==> src/rtl/gate_pipe_if.sv <==
// gate_pipe_if: handshake and data bundle for gate_pipe.
// master = producer/consumer side (drives operands and out_ready),
// slave  = the gate_pipe datapath itself.
interface gate_pipe_if #(
  parameter int W = 8
);
  logic         in_valid;
  logic         in_ready;
  logic [W-1:0] a;
  logic [W-1:0] b;
  logic [1:0]   op;
  logic         out_valid;
  logic         out_ready;
  logic [W-1:0] x;
  logic         xr;
  logic [W-1:0] const_mask;

  modport master (
    output in_valid, a, b, op, out_ready,
    input  in_ready, out_valid, x, xr, const_mask
  );

  modport slave (
    input  in_valid, a, b, op, out_ready,
    output in_ready, out_valid, x, xr, const_mask
  );
endinterface

==> src/rtl/gate_pipe.sv <==
// gate_pipe: stallable DEPTH-stage pipelined two-operand bitwise unit
// (op 0 AND, 1 OR, 2 XOR, 3 ANDN) with valid/ready on both sides.
// Each stage advances when it is empty or its content is leaving, so
// bubbles collapse while the output is stalled; in_ready is combinational
// from out_ready through the stage chain.
// Optional feature macro: GATE_PIPE_CONST_CHK_EN compiles in the stuck-lane
// monitor (const_mask); without it const_mask is tied to zero.
module gate_pipe #(
  parameter int W     = 8,
  parameter int DEPTH = 2
) (
  input  logic         clk,
  input  logic         rst_n,
  gate_pipe_if.slave   bus
);

  typedef logic [W-1:0] word_t;

  word_t f_res;
  logic  in_ready_int;
  logic  out_valid_int;
  word_t x_int;

  // Operation select; op travels with its operands, so only stage 0 sees it.
  always_comb begin
    case (bus.op)
      2'd0:    f_res = bus.a & bus.b;
      2'd1:    f_res = bus.a | bus.b;
      2'd2:    f_res = bus.a ^ bus.b;
      default: f_res = bus.a & ~bus.b;
    endcase
  end

  for (genvar gi = 0; gi < DEPTH; gi++) begin : stg
    logic  vld_q, vld_d;
    logic  red_q, red_d;
    word_t data_q, data_d;
    logic  load, unload, src_red;
    word_t src_data;

    if (gi == 0) begin : g_head
      assign load     = bus.in_valid && in_ready_int;
      assign src_data = f_res;
      assign src_red  = |f_res;
    end else begin : g_body
      assign load     = stg[gi-1].unload;
      assign src_data = stg[gi-1].data_q;
      assign src_red  = stg[gi-1].red_q;
    end

    if (gi == DEPTH-1) begin : g_tail
      assign unload = vld_q && bus.out_ready;
    end else begin : g_mid
      // Content moves on when the next slot is free or is itself emptying.
      assign unload = vld_q && (!stg[gi+1].vld_q || stg[gi+1].unload);
    end

    // Next-state: load takes priority; an unload with nothing behind it empties the slot.
    always_comb begin
      vld_d  = vld_q;
      data_d = data_q;
      red_d  = red_q;
      if (load) begin
        vld_d  = 1'b1;
        data_d = src_data;
        red_d  = src_red;
      end else if (unload) begin
        vld_d  = 1'b0;
      end
    end

    // Stage registers; reset discards any in-flight transaction at once.
    always_ff @(posedge clk or negedge rst_n) begin
      if (!rst_n) begin
        vld_q  <= 1'b0;
        data_q <= '0;
        red_q  <= 1'b0;
      end else begin
        vld_q  <= vld_d;
        data_q <= data_d;
        red_q  <= red_d;
      end
    end
  end

  assign in_ready_int  = !stg[0].vld_q || stg[0].unload;
  assign out_valid_int = stg[DEPTH-1].vld_q;
  assign x_int         = stg[DEPTH-1].data_q;

  assign bus.in_ready  = in_ready_int;
  assign bus.out_valid = out_valid_int;
  assign bus.x         = x_int;
  assign bus.xr        = stg[DEPTH-1].red_q;

`ifdef GATE_PIPE_CONST_CHK_EN
  logic  seen_q, seen_d;
  word_t ref_val_q, ref_val_d;
  word_t mask_q, mask_d;
  logic  out_hs;

  assign out_hs = out_valid_int && bus.out_ready;

  // First output after reset becomes the reference; later outputs clear differing lanes.
  always_comb begin
    seen_d    = seen_q;
    ref_val_d = ref_val_q;
    mask_d    = mask_q;
    if (out_hs) begin
      if (!seen_q) begin
        seen_d    = 1'b1;
        ref_val_d = x_int;
      end else begin
        mask_d = mask_q & ~(x_int ^ ref_val_q);
      end
    end
  end

  // Monitor registers; mask bits stay cleared until the next reset.
  always_ff @(posedge clk or negedge rst_n) begin
    if (!rst_n) begin
      seen_q    <= 1'b0;
      ref_val_q <= '0;
      mask_q    <= '1;
    end else begin
      seen_q    <= seen_d;
      ref_val_q <= ref_val_d;
      mask_q    <= mask_d;
    end
  end

  assign bus.const_mask = mask_q;
`else
  assign bus.const_mask = '0;
`endif

endmodule

==> src/flat_wrapper.sv <==
// flat-port wrapper written by rule: the top's interface ports become plain ports
module gate_pipe_flat 
#(
  parameter int W     = 8,
  parameter int DEPTH = 2
)
  (clk, rst_n, bus_in_valid, bus_a, bus_b, bus_op, bus_out_ready, bus_in_ready, bus_out_valid, bus_x, bus_xr, bus_const_mask);
  gate_pipe_if #(.W(W)) bus_i ();
  input  logic clk;
  input  logic rst_n;
  input wire logic [$bits(bus_i.in_valid)-1:0] bus_in_valid;
  input wire logic [$bits(bus_i.a)-1:0] bus_a;
  input wire logic [$bits(bus_i.b)-1:0] bus_b;
  input wire logic [$bits(bus_i.op)-1:0] bus_op;
  input wire logic [$bits(bus_i.out_ready)-1:0] bus_out_ready;
  output wire logic [$bits(bus_i.in_ready)-1:0] bus_in_ready;
  output wire logic [$bits(bus_i.out_valid)-1:0] bus_out_valid;
  output wire logic [$bits(bus_i.x)-1:0] bus_x;
  output wire logic [$bits(bus_i.xr)-1:0] bus_xr;
  output wire logic [$bits(bus_i.const_mask)-1:0] bus_const_mask;
  assign bus_i.in_valid = bus_in_valid;
  assign bus_i.a = bus_a;
  assign bus_i.b = bus_b;
  assign bus_i.op = bus_op;
  assign bus_i.out_ready = bus_out_ready;
  assign bus_in_ready = bus_i.in_ready;
  assign bus_out_valid = bus_i.out_valid;
  assign bus_x = bus_i.x;
  assign bus_xr = bus_i.xr;
  assign bus_const_mask = bus_i.const_mask;
  gate_pipe #(.W(W), .DEPTH(DEPTH)) u_core (.clk(clk), .rst_n(rst_n), .bus(bus_i));
endmodule
==> config.mk <==
export PLATFORM = ihp-sg13g2
export DESIGN_NAME = gate_pipe_flat
export DESIGN_NICKNAME = d
export VERILOG_FILES = /design/src/rtl/gate_pipe_if.sv /design/src/rtl/gate_pipe.sv /design/src/flat_wrapper.sv
export SDC_FILE = /design/constraint.sdc
export NUM_CORES = 1
export LEC_CHECK = 0
export ABC_AREA = 1
export BUFFER_PORTS_ARGS = -buffer_cell sg13g2_buf_2
export CORE_UTILIZATION = 50
export DETAILED_ROUTE_END_ITERATION = 8
export MAX_ROUTING_LAYER = Metal4
export PLACE_DENSITY_LB_ADDON = 0.1
export SYNTH_ARGS = -nofsm -noshare
export SYNTH_HDL_FRONTEND = slang
export SYNTH_SLANG_ARGS = --single-unit
==> constraint.sdc <==
create_clock -name clk -period 1.17 [get_ports clk]
set_input_delay 0.117 -clock clk [delete_from_list [all_inputs] [get_ports clk]]
set_output_delay 0.117 -clock clk [all_outputs]
set_load 0.02 [all_outputs]
==> ihp-sg13g2_excerpts/config.mk <==
# From ihp-sg13g2/config.mk (excerpt)
# A value set with ?= is a default, which the design's own settings replace.
export DONT_USE_CELLS += \
sg13g2_lgcp_1 \
sg13g2_sighold \
sg13g2_slgcp_1 \
sg13g2_dfrbp_2
export MIN_ROUTING_LAYER    ?= Metal2
export MAX_ROUTING_LAYER    ?= Metal5
==> ihp-sg13g2_excerpts/tech.lef <==
# From ihp-sg13g2/lef/sg13g2_tech.lef (excerpt)
LAYER Metal1
  TYPE ROUTING ;
  DIRECTION HORIZONTAL ;
  PITCH 0.42 ;
  WIDTH 0.16 ;
END Metal1
LAYER Metal2
  TYPE ROUTING ;
  DIRECTION VERTICAL ;
  PITCH 0.48 ;
  WIDTH 0.20 ;
END Metal2
LAYER Metal3
  TYPE ROUTING ;
  DIRECTION HORIZONTAL ;
  PITCH 0.42 ;
  WIDTH 0.20 ;
END Metal3
LAYER Metal4
  TYPE ROUTING ;
  DIRECTION VERTICAL ;
  PITCH 0.48 ;
  WIDTH 0.20 ;
END Metal4
LAYER Metal5
  TYPE ROUTING ;
  DIRECTION HORIZONTAL ;
  PITCH 0.42 ;
  WIDTH 0.20 ;
END Metal5
# From ihp-sg13g2/lef/sg13g2_stdcell.lef (excerpt)
SITE CoreSite
  CLASS CORE ;
  SIZE 0.48 BY 3.78 ;
END CoreSite
==> ihp-sg13g2_excerpts/setRC.tcl <==
# From ihp-sg13g2/setRC.tcl (excerpt)
# Resistance in kohm and capacitance in pF, per um of wire. Final timing uses extracted values instead.
set_layer_rc -layer Metal2 -resistance 2.53519E-03 -capacitance 1.69121E-04
set_layer_rc -layer Metal3 -resistance 1.54329E-03 -capacitance 1.82832E-04
set_layer_rc -layer Metal4 -resistance 6.31424E-04 -capacitance 1.66454E-04
set_layer_rc -layer Metal5 -resistance 6.84051E-04 -capacitance 8.57431E-05
set_wire_rc -signal -resistance 2.07259E-03 -capacitance 1.73072E-04
set_wire_rc -clock -resistance 2.48603E-03 -capacitance 1.44812E-04
==> ihp-sg13g2_excerpts/cells.lib <==
/* Parts of the Liberty data used for synthesis and timing (excerpt, values as in the source).
   Cells: for some kinds of gate, the type with the most total area after synthesis of run 1. It
   also covers part of the worst setup path after layout of run 1. Some of that path's arcs have
   their delay table, in full. Everything else is left out. */
/* ihp-sg13g2/lib/sg13g2_stdcell_typ_1p20V_25C.lib */
library (sg13g2_stdcell_typ_1p20V_25C) {
  delay_model : table_lookup;
  capacitive_load_unit (1,pf);
  leakage_power_unit : "1pW";
  time_unit : "1ns";
  voltage_unit : "1V";
  nom_temperature : 25;
  nom_voltage : 1.2;
  operating_conditions (sg13g2_stdcell_typ_1p20V_25C) {
    process : 1;
    temperature : 25;
    voltage : 1.2;
  }
  lu_table_template (TIMING_DELAY_7x7ds1) {
    variable_1 : input_net_transition;
    variable_2 : total_output_net_capacitance;
  }
  cell (sg13g2_a21oi_1) {
    area : 9.072;
    cell_leakage_power : 114.477;
    pin (Y) {
      direction : "output";
      function : "!((A1*A2)+B1)";
    }
    pin (A1) {
      direction : "input";
      capacitance : 0.00301392;
      rise_capacitance : 0.00298592;
      fall_capacitance : 0.00304192;
    }
    pin (A2) {
      direction : "input";
      capacitance : 0.00304949;
      rise_capacitance : 0.00309582;
      fall_capacitance : 0.00300316;
    }
    pin (B1) {
      direction : "input";
      capacitance : 0.00287829;
      rise_capacitance : 0.0029488;
      fall_capacitance : 0.00280779;
    }
  }
  cell (sg13g2_buf_2) {
    area : 9.072;
    pin (X) {
      direction : "output";
      function : "A";
      timing () {
        related_pin : "A";
        timing_sense : positive_unate;
        timing_type : combinational;
        cell_rise (TIMING_DELAY_7x7ds1) {
          index_1 ("0.0186, 0.0966, 0.174, 0.3294, 0.6408, 1.263, 2.5074");
          index_2 ("0.001, 0.0468, 0.078, 0.1296, 0.216, 0.36, 0.6");
          values ( \
            "0.0560683, 0.126202, 0.169967, 0.241918, 0.362315, 0.562233, 0.895548", \
            "0.0935084, 0.164723, 0.20844, 0.280341, 0.400506, 0.601202, 0.934418", \
            "0.117733, 0.190429, 0.234213, 0.306203, 0.42641, 0.626761, 0.960431", \
            "0.152792, 0.229717, 0.272788, 0.344359, 0.46425, 0.664215, 0.997503", \
            "0.200937, 0.287749, 0.330368, 0.401223, 0.520785, 0.719891, 1.05289", \
            "0.26609, 0.368462, 0.411913, 0.48229, 0.601108, 0.800279, 1.13212", \
            "0.354724, 0.48041, 0.528316, 0.600564, 0.719995, 0.917843, 1.24889" \
          );
        }
      }
    }
    pin (A) {
      direction : "input";
      capacitance : 0.00261926;
      rise_capacitance : 0.002663;
      fall_capacitance : 0.00257552;
    }
  }
  cell (sg13g2_dfrbpq_1) {
    area : 48.9888;
    cell_leakage_power : 510.516;
    pin (Q) {
      direction : "output";
      function : "IQ";
      timing () {
        related_pin : "CLK";
        timing_sense : non_unate;
        timing_type : rising_edge;
        cell_fall (TIMING_DELAY_7x7ds1) {
          index_1 ("0.0186, 0.0966, 0.174, 0.3294, 0.6408, 1.263, 2.5074");
          index_2 ("0.001, 0.0234, 0.039, 0.0648, 0.108, 0.18, 0.3");
          values ( \
            "0.154285, 0.209118, 0.243731, 0.300859, 0.396453, 0.555453, 0.820278", \
            "0.191894, 0.246853, 0.281603, 0.338701, 0.434144, 0.593605, 0.857955", \
            "0.217177, 0.272107, 0.306819, 0.363899, 0.459339, 0.618299, 0.883161", \
            "0.253708, 0.308658, 0.343414, 0.400468, 0.495945, 0.654813, 0.919667", \
            "0.304544, 0.359502, 0.394272, 0.451322, 0.546755, 0.705678, 0.97054", \
            "0.373717, 0.428682, 0.463415, 0.520528, 0.615938, 0.774976, 1.03977", \
            "0.460282, 0.51517, 0.549932, 0.607023, 0.702482, 0.861511, 1.12629" \
          );
        }
      }
    }
    pin (CLK) {
      direction : "input";
      capacitance : 0.00276968;
      rise_capacitance : 0.00296935;
      fall_capacitance : 0.00253673;
    }
    pin (D) {
      direction : "input";
      capacitance : 0.00141962;
      rise_capacitance : 0.00140953;
      fall_capacitance : 0.00142972;
    }
    pin (RESET_B) {
      direction : "input";
      capacitance : 0.00508666;
      rise_capacitance : 0.00509659;
      fall_capacitance : 0.00507838;
    }
    ff (IQ,IQN) {
      clear : "RESET_B'";
      clocked_on : "CLK";
      next_state : "D";
    }
  }
  cell (sg13g2_nand2_1) {
    area : 7.2576;
    cell_leakage_power : 81.2456;
    pin (Y) {
      direction : "output";
      function : "!(A*B)";
    }
    pin (A) {
      direction : "input";
      capacitance : 0.00288593;
      rise_capacitance : 0.00292764;
      fall_capacitance : 0.00284422;
    }
    pin (B) {
      direction : "input";
      capacitance : 0.00297812;
      rise_capacitance : 0.00309603;
      fall_capacitance : 0.0028602;
    }
  }
  cell (sg13g2_nor2_2) {
    area : 10.8864;
    pin (Y) {
      direction : "output";
      function : "!(A+B)";
      timing () {
        related_pin : "B";
        timing_sense : negative_unate;
        timing_type : combinational;
        cell_fall (TIMING_DELAY_7x7ds1) {
          index_1 ("0.0186, 0.0966, 0.174, 0.3294, 0.6408, 1.263, 2.5074");
          index_2 ("0.001, 0.0234, 0.039, 0.0648, 0.108, 0.18, 0.3");
          values ( \
            "0.0197571, 0.0476104, 0.0650549, 0.0937577, 0.141823, 0.221673, 0.354802", \
            "0.0386333, 0.0870498, 0.10944, 0.141944, 0.191559, 0.271936, 0.405015", \
            "0.0485818, 0.112864, 0.141504, 0.180362, 0.23623, 0.320312, 0.454285", \
            "0.060578, 0.150354, 0.188545, 0.239802, 0.308881, 0.40617, 0.549165", \
            "0.0757694, 0.202549, 0.257308, 0.327136, 0.420615, 0.5438, 0.714947", \
            "0.0931214, 0.270547, 0.349765, 0.451501, 0.580804, 0.751288, 0.973879", \
            "0.108972, 0.352664, 0.46555, 0.612956, 0.803258, 1.04346, 1.35258" \
          );
        }
      }
    }
    pin (A) {
      direction : "input";
      capacitance : 0.00580332;
      rise_capacitance : 0.0057576;
      fall_capacitance : 0.00584904;
    }
    pin (B) {
      direction : "input";
      capacitance : 0.00560432;
      rise_capacitance : 0.00575112;
      fall_capacitance : 0.00545751;
    }
  }
}
### The excerpt's cells in the synthesized netlist of run 1

Instances and area:

| cell | number | area (um^2) |
|---|---|---|
| dfrbpq_1 | 20 | 979.8 |
| nand2_1 | 28 | 203.2 |
| a21oi_1 | 14 | 127.0 |
| nor2_2 | 4 | 43.5 |
| buf_2 | 1 | 9.1 |
| types not in the excerpt (17) | 79 | 771.1 |
| total | 146 | 2133.7 |

### Cell delays on the worst setup path of the routed design of run 1

Extracted parasitics: loads include the wires, and delays are computed at the effective capacitance, not at the whole load.

| start of the path | value |
|---|---|
| kind | flip-flop to flip-flop |
| clock arrival at the launching flip-flop | 0.1885 ns |

Arcs:

| cell | arc | transitions | wire delay to the input (ns) | input transition (ns) | fanout | load capacitance (pF) | cell delay (ns) | arrival at the output (ns) |
|---|---|---|---|---|---|---|---|---|
| dfrbpq_1 | CLK to Q | rise to fall | 0.0000 | 0.0615 | 3 | 0.0172 | 0.2145 | 0.4030 |
| nand2_2 | B to Y | fall to rise | 0.0002 | 0.0606 | 2 | 0.0106 | 0.0535 | 0.4566 |
| nor2_2 | B to Y | rise to fall | 0.0000 | 0.0412 | 1 | 0.0081 | 0.0360 | 0.4926 |
| inv_2 | A to Y | fall to rise | 0.0001 | 0.0278 | 3 | 0.0147 | 0.0405 | 0.5332 |
| nand2_2 | A to Y | rise to fall | 0.0001 | 0.0373 | 5 | 0.0340 | 0.1084 | 0.6417 |
| inv_4 | A to Y | fall to rise | 0.0008 | 0.1116 | 7 | 0.0265 | 0.0601 | 0.7025 |
| buf_2 | A to X | rise to rise | 0.0001 | 0.0482 | 8 | 0.0338 | 0.1206 | 0.8232 |
| nand2_1 | B to Y | rise to fall | 0.0003 | 0.0781 | 1 | 0.0041 | 0.0679 | 0.8914 |
| o21ai_1 | B1 to Y | fall to rise | 0.0000 | 0.0494 | 1 | 0.0023 | 0.0405 | 0.9319 |

| end of the path | value |
|---|---|
| arrival time | 0.9320 ns |
| data required time | 1.2312 ns |
| slack | 0.2992 ns |

==> out/qor.yml, run 1 <==
die_h_um: 100
synthCells: 146
fmax_mhz: 1150
post-cts-setup-buffers: 0
initial_core_util_pct: 54.4
max_cap_violations: 0
hold_buffers: 0
hold_viol: 0
period_share_pct: 74.4
cp.arrival_ps: 930
ios: 41
clk_latency_ps: 190
vias_per_cell: 5.13
yosys.area.top_type: "dfrbpq_1"
hold_path_class: "in -> reg"
clock_sinks: 20
wire_per_inst_um: 18.4
final_cells: 187
grt_start_max_net_pins: 9
crit_start: "u_core.bus.out_valid$_DFFE_PN0P_"
grt_pass1_wl_mm: 5.66
grt_antenna_before_repair: 0
post-place-ws_ps: 219
ff2ff_path_depth: 8
maxSlewViolCount: 0
final-setup-viol-count: 0
rows: 16
synthDistinctLibCells: 22
die_area_um2: 10100
cts.htree.levels: 2
critical_path_class: "reg -> reg"
antenna_left: 0
syn2layout_area_growth_pct: 13.8
grt_pass1_vias: 948
track_usage_pct: 7.28
relSlewSlack_pct: 92.1
critPathCaptureType: "flop"
finalWorstSetupSlack_ps: 299
finalCriticalPeriod_ps: 871
ir_worst_vdd_mv: 3.59
cp-start-kind: "flop"
vias: 960
skew_ps: 11.8
grt_overflow: 0
gp_congestion: 0.642
power_density_nw_per_um2: 695
setup.worst_path.end: "u_core.stg[0].data_q[1]$_DFFE_PN0P_"
r2r_start: "u_core.bus.out_valid$_DFFE_PN0P_"
fill_cells: 215
critPathMaxFanout: 8
synthesis.area_um2: 2130
finalSetupTns_ps: 0
post-route-util_pct: 61.9
p_total_mw: 1.69
drtPass1Iterations: 4
p_leak_nw: 106
tritoncts: "done"
reg2reg_slack_ps: 300
yosysSeqAreaShare_pct: 45.9
ys.flop_type: "dfrbpq_1"
critical_path_required_ps: 1230
layout-drive-gt1-share_pct: 27.8
avgSynthCellArea_um2: 14.6
drt-initial-drc-count: 38
post_cts_resized: 0
worst_pin_slew_ps: 199
routed_wl_mm: 3.44
status: "finished, final reports clean"
ys_top_cells_by_area: "dfrbpq_1 (46%), nand2_1 (9.5%), a21oi_1 (6.0%)"
route.detailed.drc: 0
yosysWarnings: 1
synth_top_area_share_pct: 45.9
cts.path.max_buffers: 2
synth_commonest_cells: "nand2_1 (28), dfrbpq_1 (20), nor2_1 (16)"
dp.cells: 182
core_um2: 3920
cts-buffers-inserted: 5
die-width_um: 100
rsz0062_at_grt: "false"
n_antenna_cell: 0
cts_root_buf: "buf_2"
synth.most_common_cell: "nand2_1"
clkTransAtPathRegs_ps: 60
numPortBuffers: 32
r2r_end: "u_core.stg[0].data_q[1]$_DFFE_PN0P_"
dp_hpwl_mm: 2.86
drv_fanout: 0
synth_seq_cells: 20
tap_cells: 0
nets: 211
[power breakdown]
group / switching [mW] / internal, mW
combinational: 0.207 / 0.151
clock: 0.132 / 0.0849
sequential: 0.0387 / 1.07
[cells in the final DEF, fill, tap and decap left out, drive strengths merged]
| cell | n |
|---|---|
| buf | 46 |
| nand2 | 31 |
| dfrbpq | 20 |
| nor2 | 20 |
| a21oi | 15 |
| nand3 | 13 |
| inv | 12 |
| tielo | 8 |
| nand2b | 6 |
| or2 | 5 |
| nor2b | 4 |
| o21ai | 4 |
| mux2 | 3 |
[layer usage]
metal	global-route usage (%)	wire, um	vias up
Metal1	-	-	547
Metal2	12.5	1750	397
Metal3	8.85	1640	16
Metal4	0	52	0
Metal5	-	0	-
[registers in the layout (all words and copies together) (netlist names)]
signal and cells:
u_core.bus.x 8, u_core.stg.data_q 8, u_core.stg.vld_q 1, u_core.bus.xr 1
u_core.stg.red_q 1, u_core.bus.out_valid 1
[critical path, cell delays in order (launching register included)]
cell and delay [ps]:
dfrbpq_1 210, nand2_2 50, nor2_2 40, inv_2 40, nand2_2 110, inv_4 60, buf_2 120, nand2_1 70
o21ai_1 40
[cell families (layout without fill, tap and decap cells)]
logic type / after synthesis / in the layout / share of synthesized area (%)
DFF: 20 / 20 / 45.9
and+or+nand+nor: 79 / 79 / 30.4
muxes: 3 / 3 / 2.55
AOI/OAI and AO/OA: 19 / 19 / 8.33
other: 1 / 8 / 0.340
buffers and inverters: 24 / 58 / 12.4
[worst min-delay path by stage]
| stage | from | endpoint | slack, ps | depth (start not counted) |
|---|---|---|---|---|
| 5_1_grt | bus_out_ready | u_core.bus.out_valid$_DFFE_PN0P_ | 110 | 4 |
| 2_1_floorplan | rst_n | u_core.bus.out_valid$_DFFE_PN0P_ | 210 | 0 |
| 4_1_cts | bus_out_ready | u_core.bus.out_valid$_DFFE_PN0P_ | 120 | 4 |
| 3_5_place_dp | u_core.stg[0].data_q[6]$_DFFE_PN0P_ | u_core.stg[0].data_q[6]$_DFFE_PN0P_ | 290 | 2 |
| 3_3_place_gp | u_core.stg[0].red_q$_DFFE_PN0P_ | u_core.bus.xr$_DFFE_PN0P_ | 280 | 2 |
| 6_report | bus_out_ready | u_core.bus.out_valid$_DFFE_PN0P_ | 130 | 4 |
[per-stage QoR]
| stage | hold WS, ps | area [um^2] |
|---|---|---|
| final | 125 | 2430 |
| after global routing | 112 | 2430 |
| after CTS | 122 | 2430 |
| after detailed placement | 290 | 2380 |
| after global placement | 282 | 2380 |
| after floorplan | 214 | 2180 |
[area by class of cell]
cell class / instances / area, um^2 / share of cell area (%)
multi-input combinational: 101 / 882 / 36.3
sequential: 20 / 980 / 40.4
inverter: 12 / 105 / 4.33
timing repair buffer: 41 / 357 / 14.7
clock buffer: 5 / 45.4 / 1.87
tie: 8 / 58.1 / 2.39
No activity file was read; power rests on OpenSTA's default activity.
==> run 2, diff against run 1 <==
Settings changed: CORE_UTILIZATION 50 to 47.
Clock period 1.17 ns to 0.8 ns, I/O delays scaled along.
==> run 2 against run 1 <==
Clock-buffer cell count up 3. Hold slack worse by 30 ps. Fmax up 13%. Highest routed layer unchanged. Global-route usage up 0.22 points. Register-to-register slack worse by 270 ps. Die area up 4.1%.
==> out/qor.yml, run 2 (synthesized netlist as in run 1, its figures left out) <==
critPathCaptureType: "flop"  # unchanged
critical_path_required_ps: 870  # was 1230 ps
vias: 1020  # was 960
route.detailed.drc: 0  # unchanged
r2r_start: "u_core.bus.out_valid$_DFFE_PN0P_"  # unchanged
core_um2: 4290  # was 3920 um^2
grt_pass1_wl_mm: 6.10  # was 5.66 mm
p_sw_mw: 0.596  # was 0.378 mW
grt_overflow: 0  # unchanged
critPathMaxFanout: 8  # unchanged
dp_hpwl_mm: 2.95  # was 2.86 mm
cp.arrival_ps: 840  # was 930 ps
wire_per_inst_um: 17.8  # was 18.4 um
wl_metal2_mm: 1.91  # was 1.75 mm
hold_viol: 0  # unchanged
cts.htree.levels: 2  # unchanged
clk_latency_ps: 200  # was 190 ps
intPower_mw: 2.00  # was 1.31 mW
fill_cells: 245  # was 215
track_usage_pct: 7.50  # was 7.28%
seq_power_share_pct: 62.7  # was 65.9%
numPortBuffers: 32  # unchanged
drtPass1Iterations: 4  # unchanged
period_share_pct: 96.1  # was 74.4%
cts-buffers-inserted: 5  # unchanged
swShare_pct: 22.9  # was 22.4%
dp.cells: 191  # was 182
grt_start_max_net_pins: 9  # unchanged
r2r_end: "u_core.stg[0].data_q[1]$_DFFE_PN0P_"  # unchanged
hold_path_class: "in -> async"  # was in -> reg
skew_ps: 4.61  # was 11.8 ps
p_leak_nw: 117  # was 106 nW
tap_cells: 0  # unchanged
hold_buffers: 0  # unchanged
maxSlewViolCount: 0  # unchanged
grt_antenna_before_repair: 0  # unchanged
vias_per_cell: 4.93  # was 5.13
clock_sinks: 20  # unchanged
ff2ff_path_depth: 7  # was 8
layout-drive-gt1-share_pct: 30.9  # was 27.8%
power_density_nw_per_um2: 980  # was 695 nW/um^2
relSlewSlack_pct: 94.8  # was 92.1%
cp-start-kind: "flop"  # unchanged
drv_fanout: 0  # unchanged
die_h_um: 102  # was 100 um
antenna_left: 0  # unchanged
rows: 17  # was 16
critical_path_class: "reg -> reg"  # unchanged
post-route-util_pct: 61.8  # was 61.9%
cts_root_buf: "buf_2"  # unchanged
nets: 228  # was 211
gp_congestion: 0.695  # was 0.642
cts.path.max_buffers: 2  # unchanged
power_frac_comb_pct: 22.7  # was 21.2%
syn2layout_area_growth_pct: 24.2  # was 13.8%
max_cap_violations: 0  # unchanged
ir_worst_vdd_mv: 3.55  # was 3.59 mV
layout_commonest_cell: "buf_2"  # unchanged
rsz0062_at_grt: "true"  # was false
reg2reg_slack_ps: 30  # was 300 ps
final_cells: 207  # was 187
finalCriticalPeriod_ps: 769  # was 871 ps
worst_pin_slew_ps: 130  # was 199 ps
wl_metal4_um: 52  # unchanged
routed_wl_mm: 3.68  # was 3.44 mm
initial_core_util_pct: 49.8  # was 54.4%
tritoncts: "done"  # unchanged
n_antenna_cell: 0  # unchanged
clkTransAtPathRegs_ps: 60  # about the same
wl_metal3_mm: 1.73  # was 1.64 mm
die_area_um2: 10500  # was 10100 um^2
final_cell_mix: "buf_2 (43), nand2_1 (27), buf_1 (19), dfrbpq_1 (19), nor2_1 (15)"  # was buf_2 (38), nand2_1 (28), dfrbpq_1 (20)
grt_pass1_vias: 1090  # was 948
drt-initial-drc-count: 45  # was 38
die-width_um: 102  # was 100 um
p_clk_share_pct: 14.7  # was 12.9%
status: "finished, final reports clean"  # unchanged
ios: 41  # unchanged
fmax_mhz: 1300  # was 1150 MHz
final-setup-viol-count: 0  # unchanged
run 2: timing repair:
item                                    4_1_cts  5_1_grt
gates resized for setup                       0        3
endpoints found under the setup margin        0       10
setup buffers                                 0        8
run 2: metal layers:
layer	track usage [%]	up-vias	part of all wire [%]
Metal1	-	582	-
Metal2	12.7	431	52
Metal3	9.22	7	47
Metal4	0	0	1.4
Metal5	-	-	0
run 2: worst max-delay path by stage:
stage | startpoint | to | slack (ps) | depth (start not counted)
after global routing | u_core.bus.out_valid$_DFFE_PN0P_ | u_core.stg[0].red_q$_DFFE_PN0P_ | -30 | 8
after detailed placement | bus_op[1] | u_core.stg[0].red_q$_DFFE_PN0P_ | -10 | 9
after floorplan | u_core.bus.out_valid$_DFFE_PN0P_ | u_core.stg[0].red_q$_DFFE_PN0P_ | 10 | 8
final | u_core.bus.out_valid$_DFFE_PN0P_ | u_core.stg[0].data_q[1]$_DFFE_PN0P_ | 30 | 7
after CTS | u_core.bus.out_valid$_DFFE_PN0P_ | u_core.stg[0].data_q[1]$_DFFE_PN0P_ | 6 | 7
after global placement | bus_op[1] | u_core.stg[0].red_q$_DFFE_PN0P_ | -1 | 9
run 2: per-stage QoR:
step                      worst slack, ps  hold WS [ps]  total power [mW]  setup TNS, ps  cell area [um^2]
after global placement              -1.20           280              2.21          -1.20              2520
after detailed placement            -14.5           288              2.23          -14.5              2520
after CTS                            6.18          75.8              2.61              0              2580
final                                31.1          95.1              2.60              0              2650
after floorplan                      13.3           177              1.99              0              2190
after global routing                -26.5          66.0              2.73           -130              2650
run 2: layout make-up:
cell class	instances	area (um^2)	area share, %
Sequential cell	20	982	37.0
Multi-Input combinational cell	101	889	33.5
Timing Repair Buffer	58	546	20.6
Inverter	12	109	4.11
Clock buffer	8	67.1	2.53
Tie cell	8	58.1	2.19
run 2: critical path: stages, from the launching register on:
cell and delay [ps]:
dfrbpq_2 210, nand2_2 60, nor2_2 80, inv_4 40, nand2_2 60, inv_4 50, buf_8 80, o21ai_1 80
run 2: power by group through the flow:
stage | Clock, mW | Combinational [mW] | Sequential (mW)
after floorplan | 0 | 0.272 | 1.72
after global placement | 0 | 0.563 | 1.65
after detailed placement | 0 | 0.575 | 1.65
after CTS | 0.401 | 0.578 | 1.63
after global routing | 0.445 | 0.646 | 1.64
final | 0.382 | 0.589 | 1.63
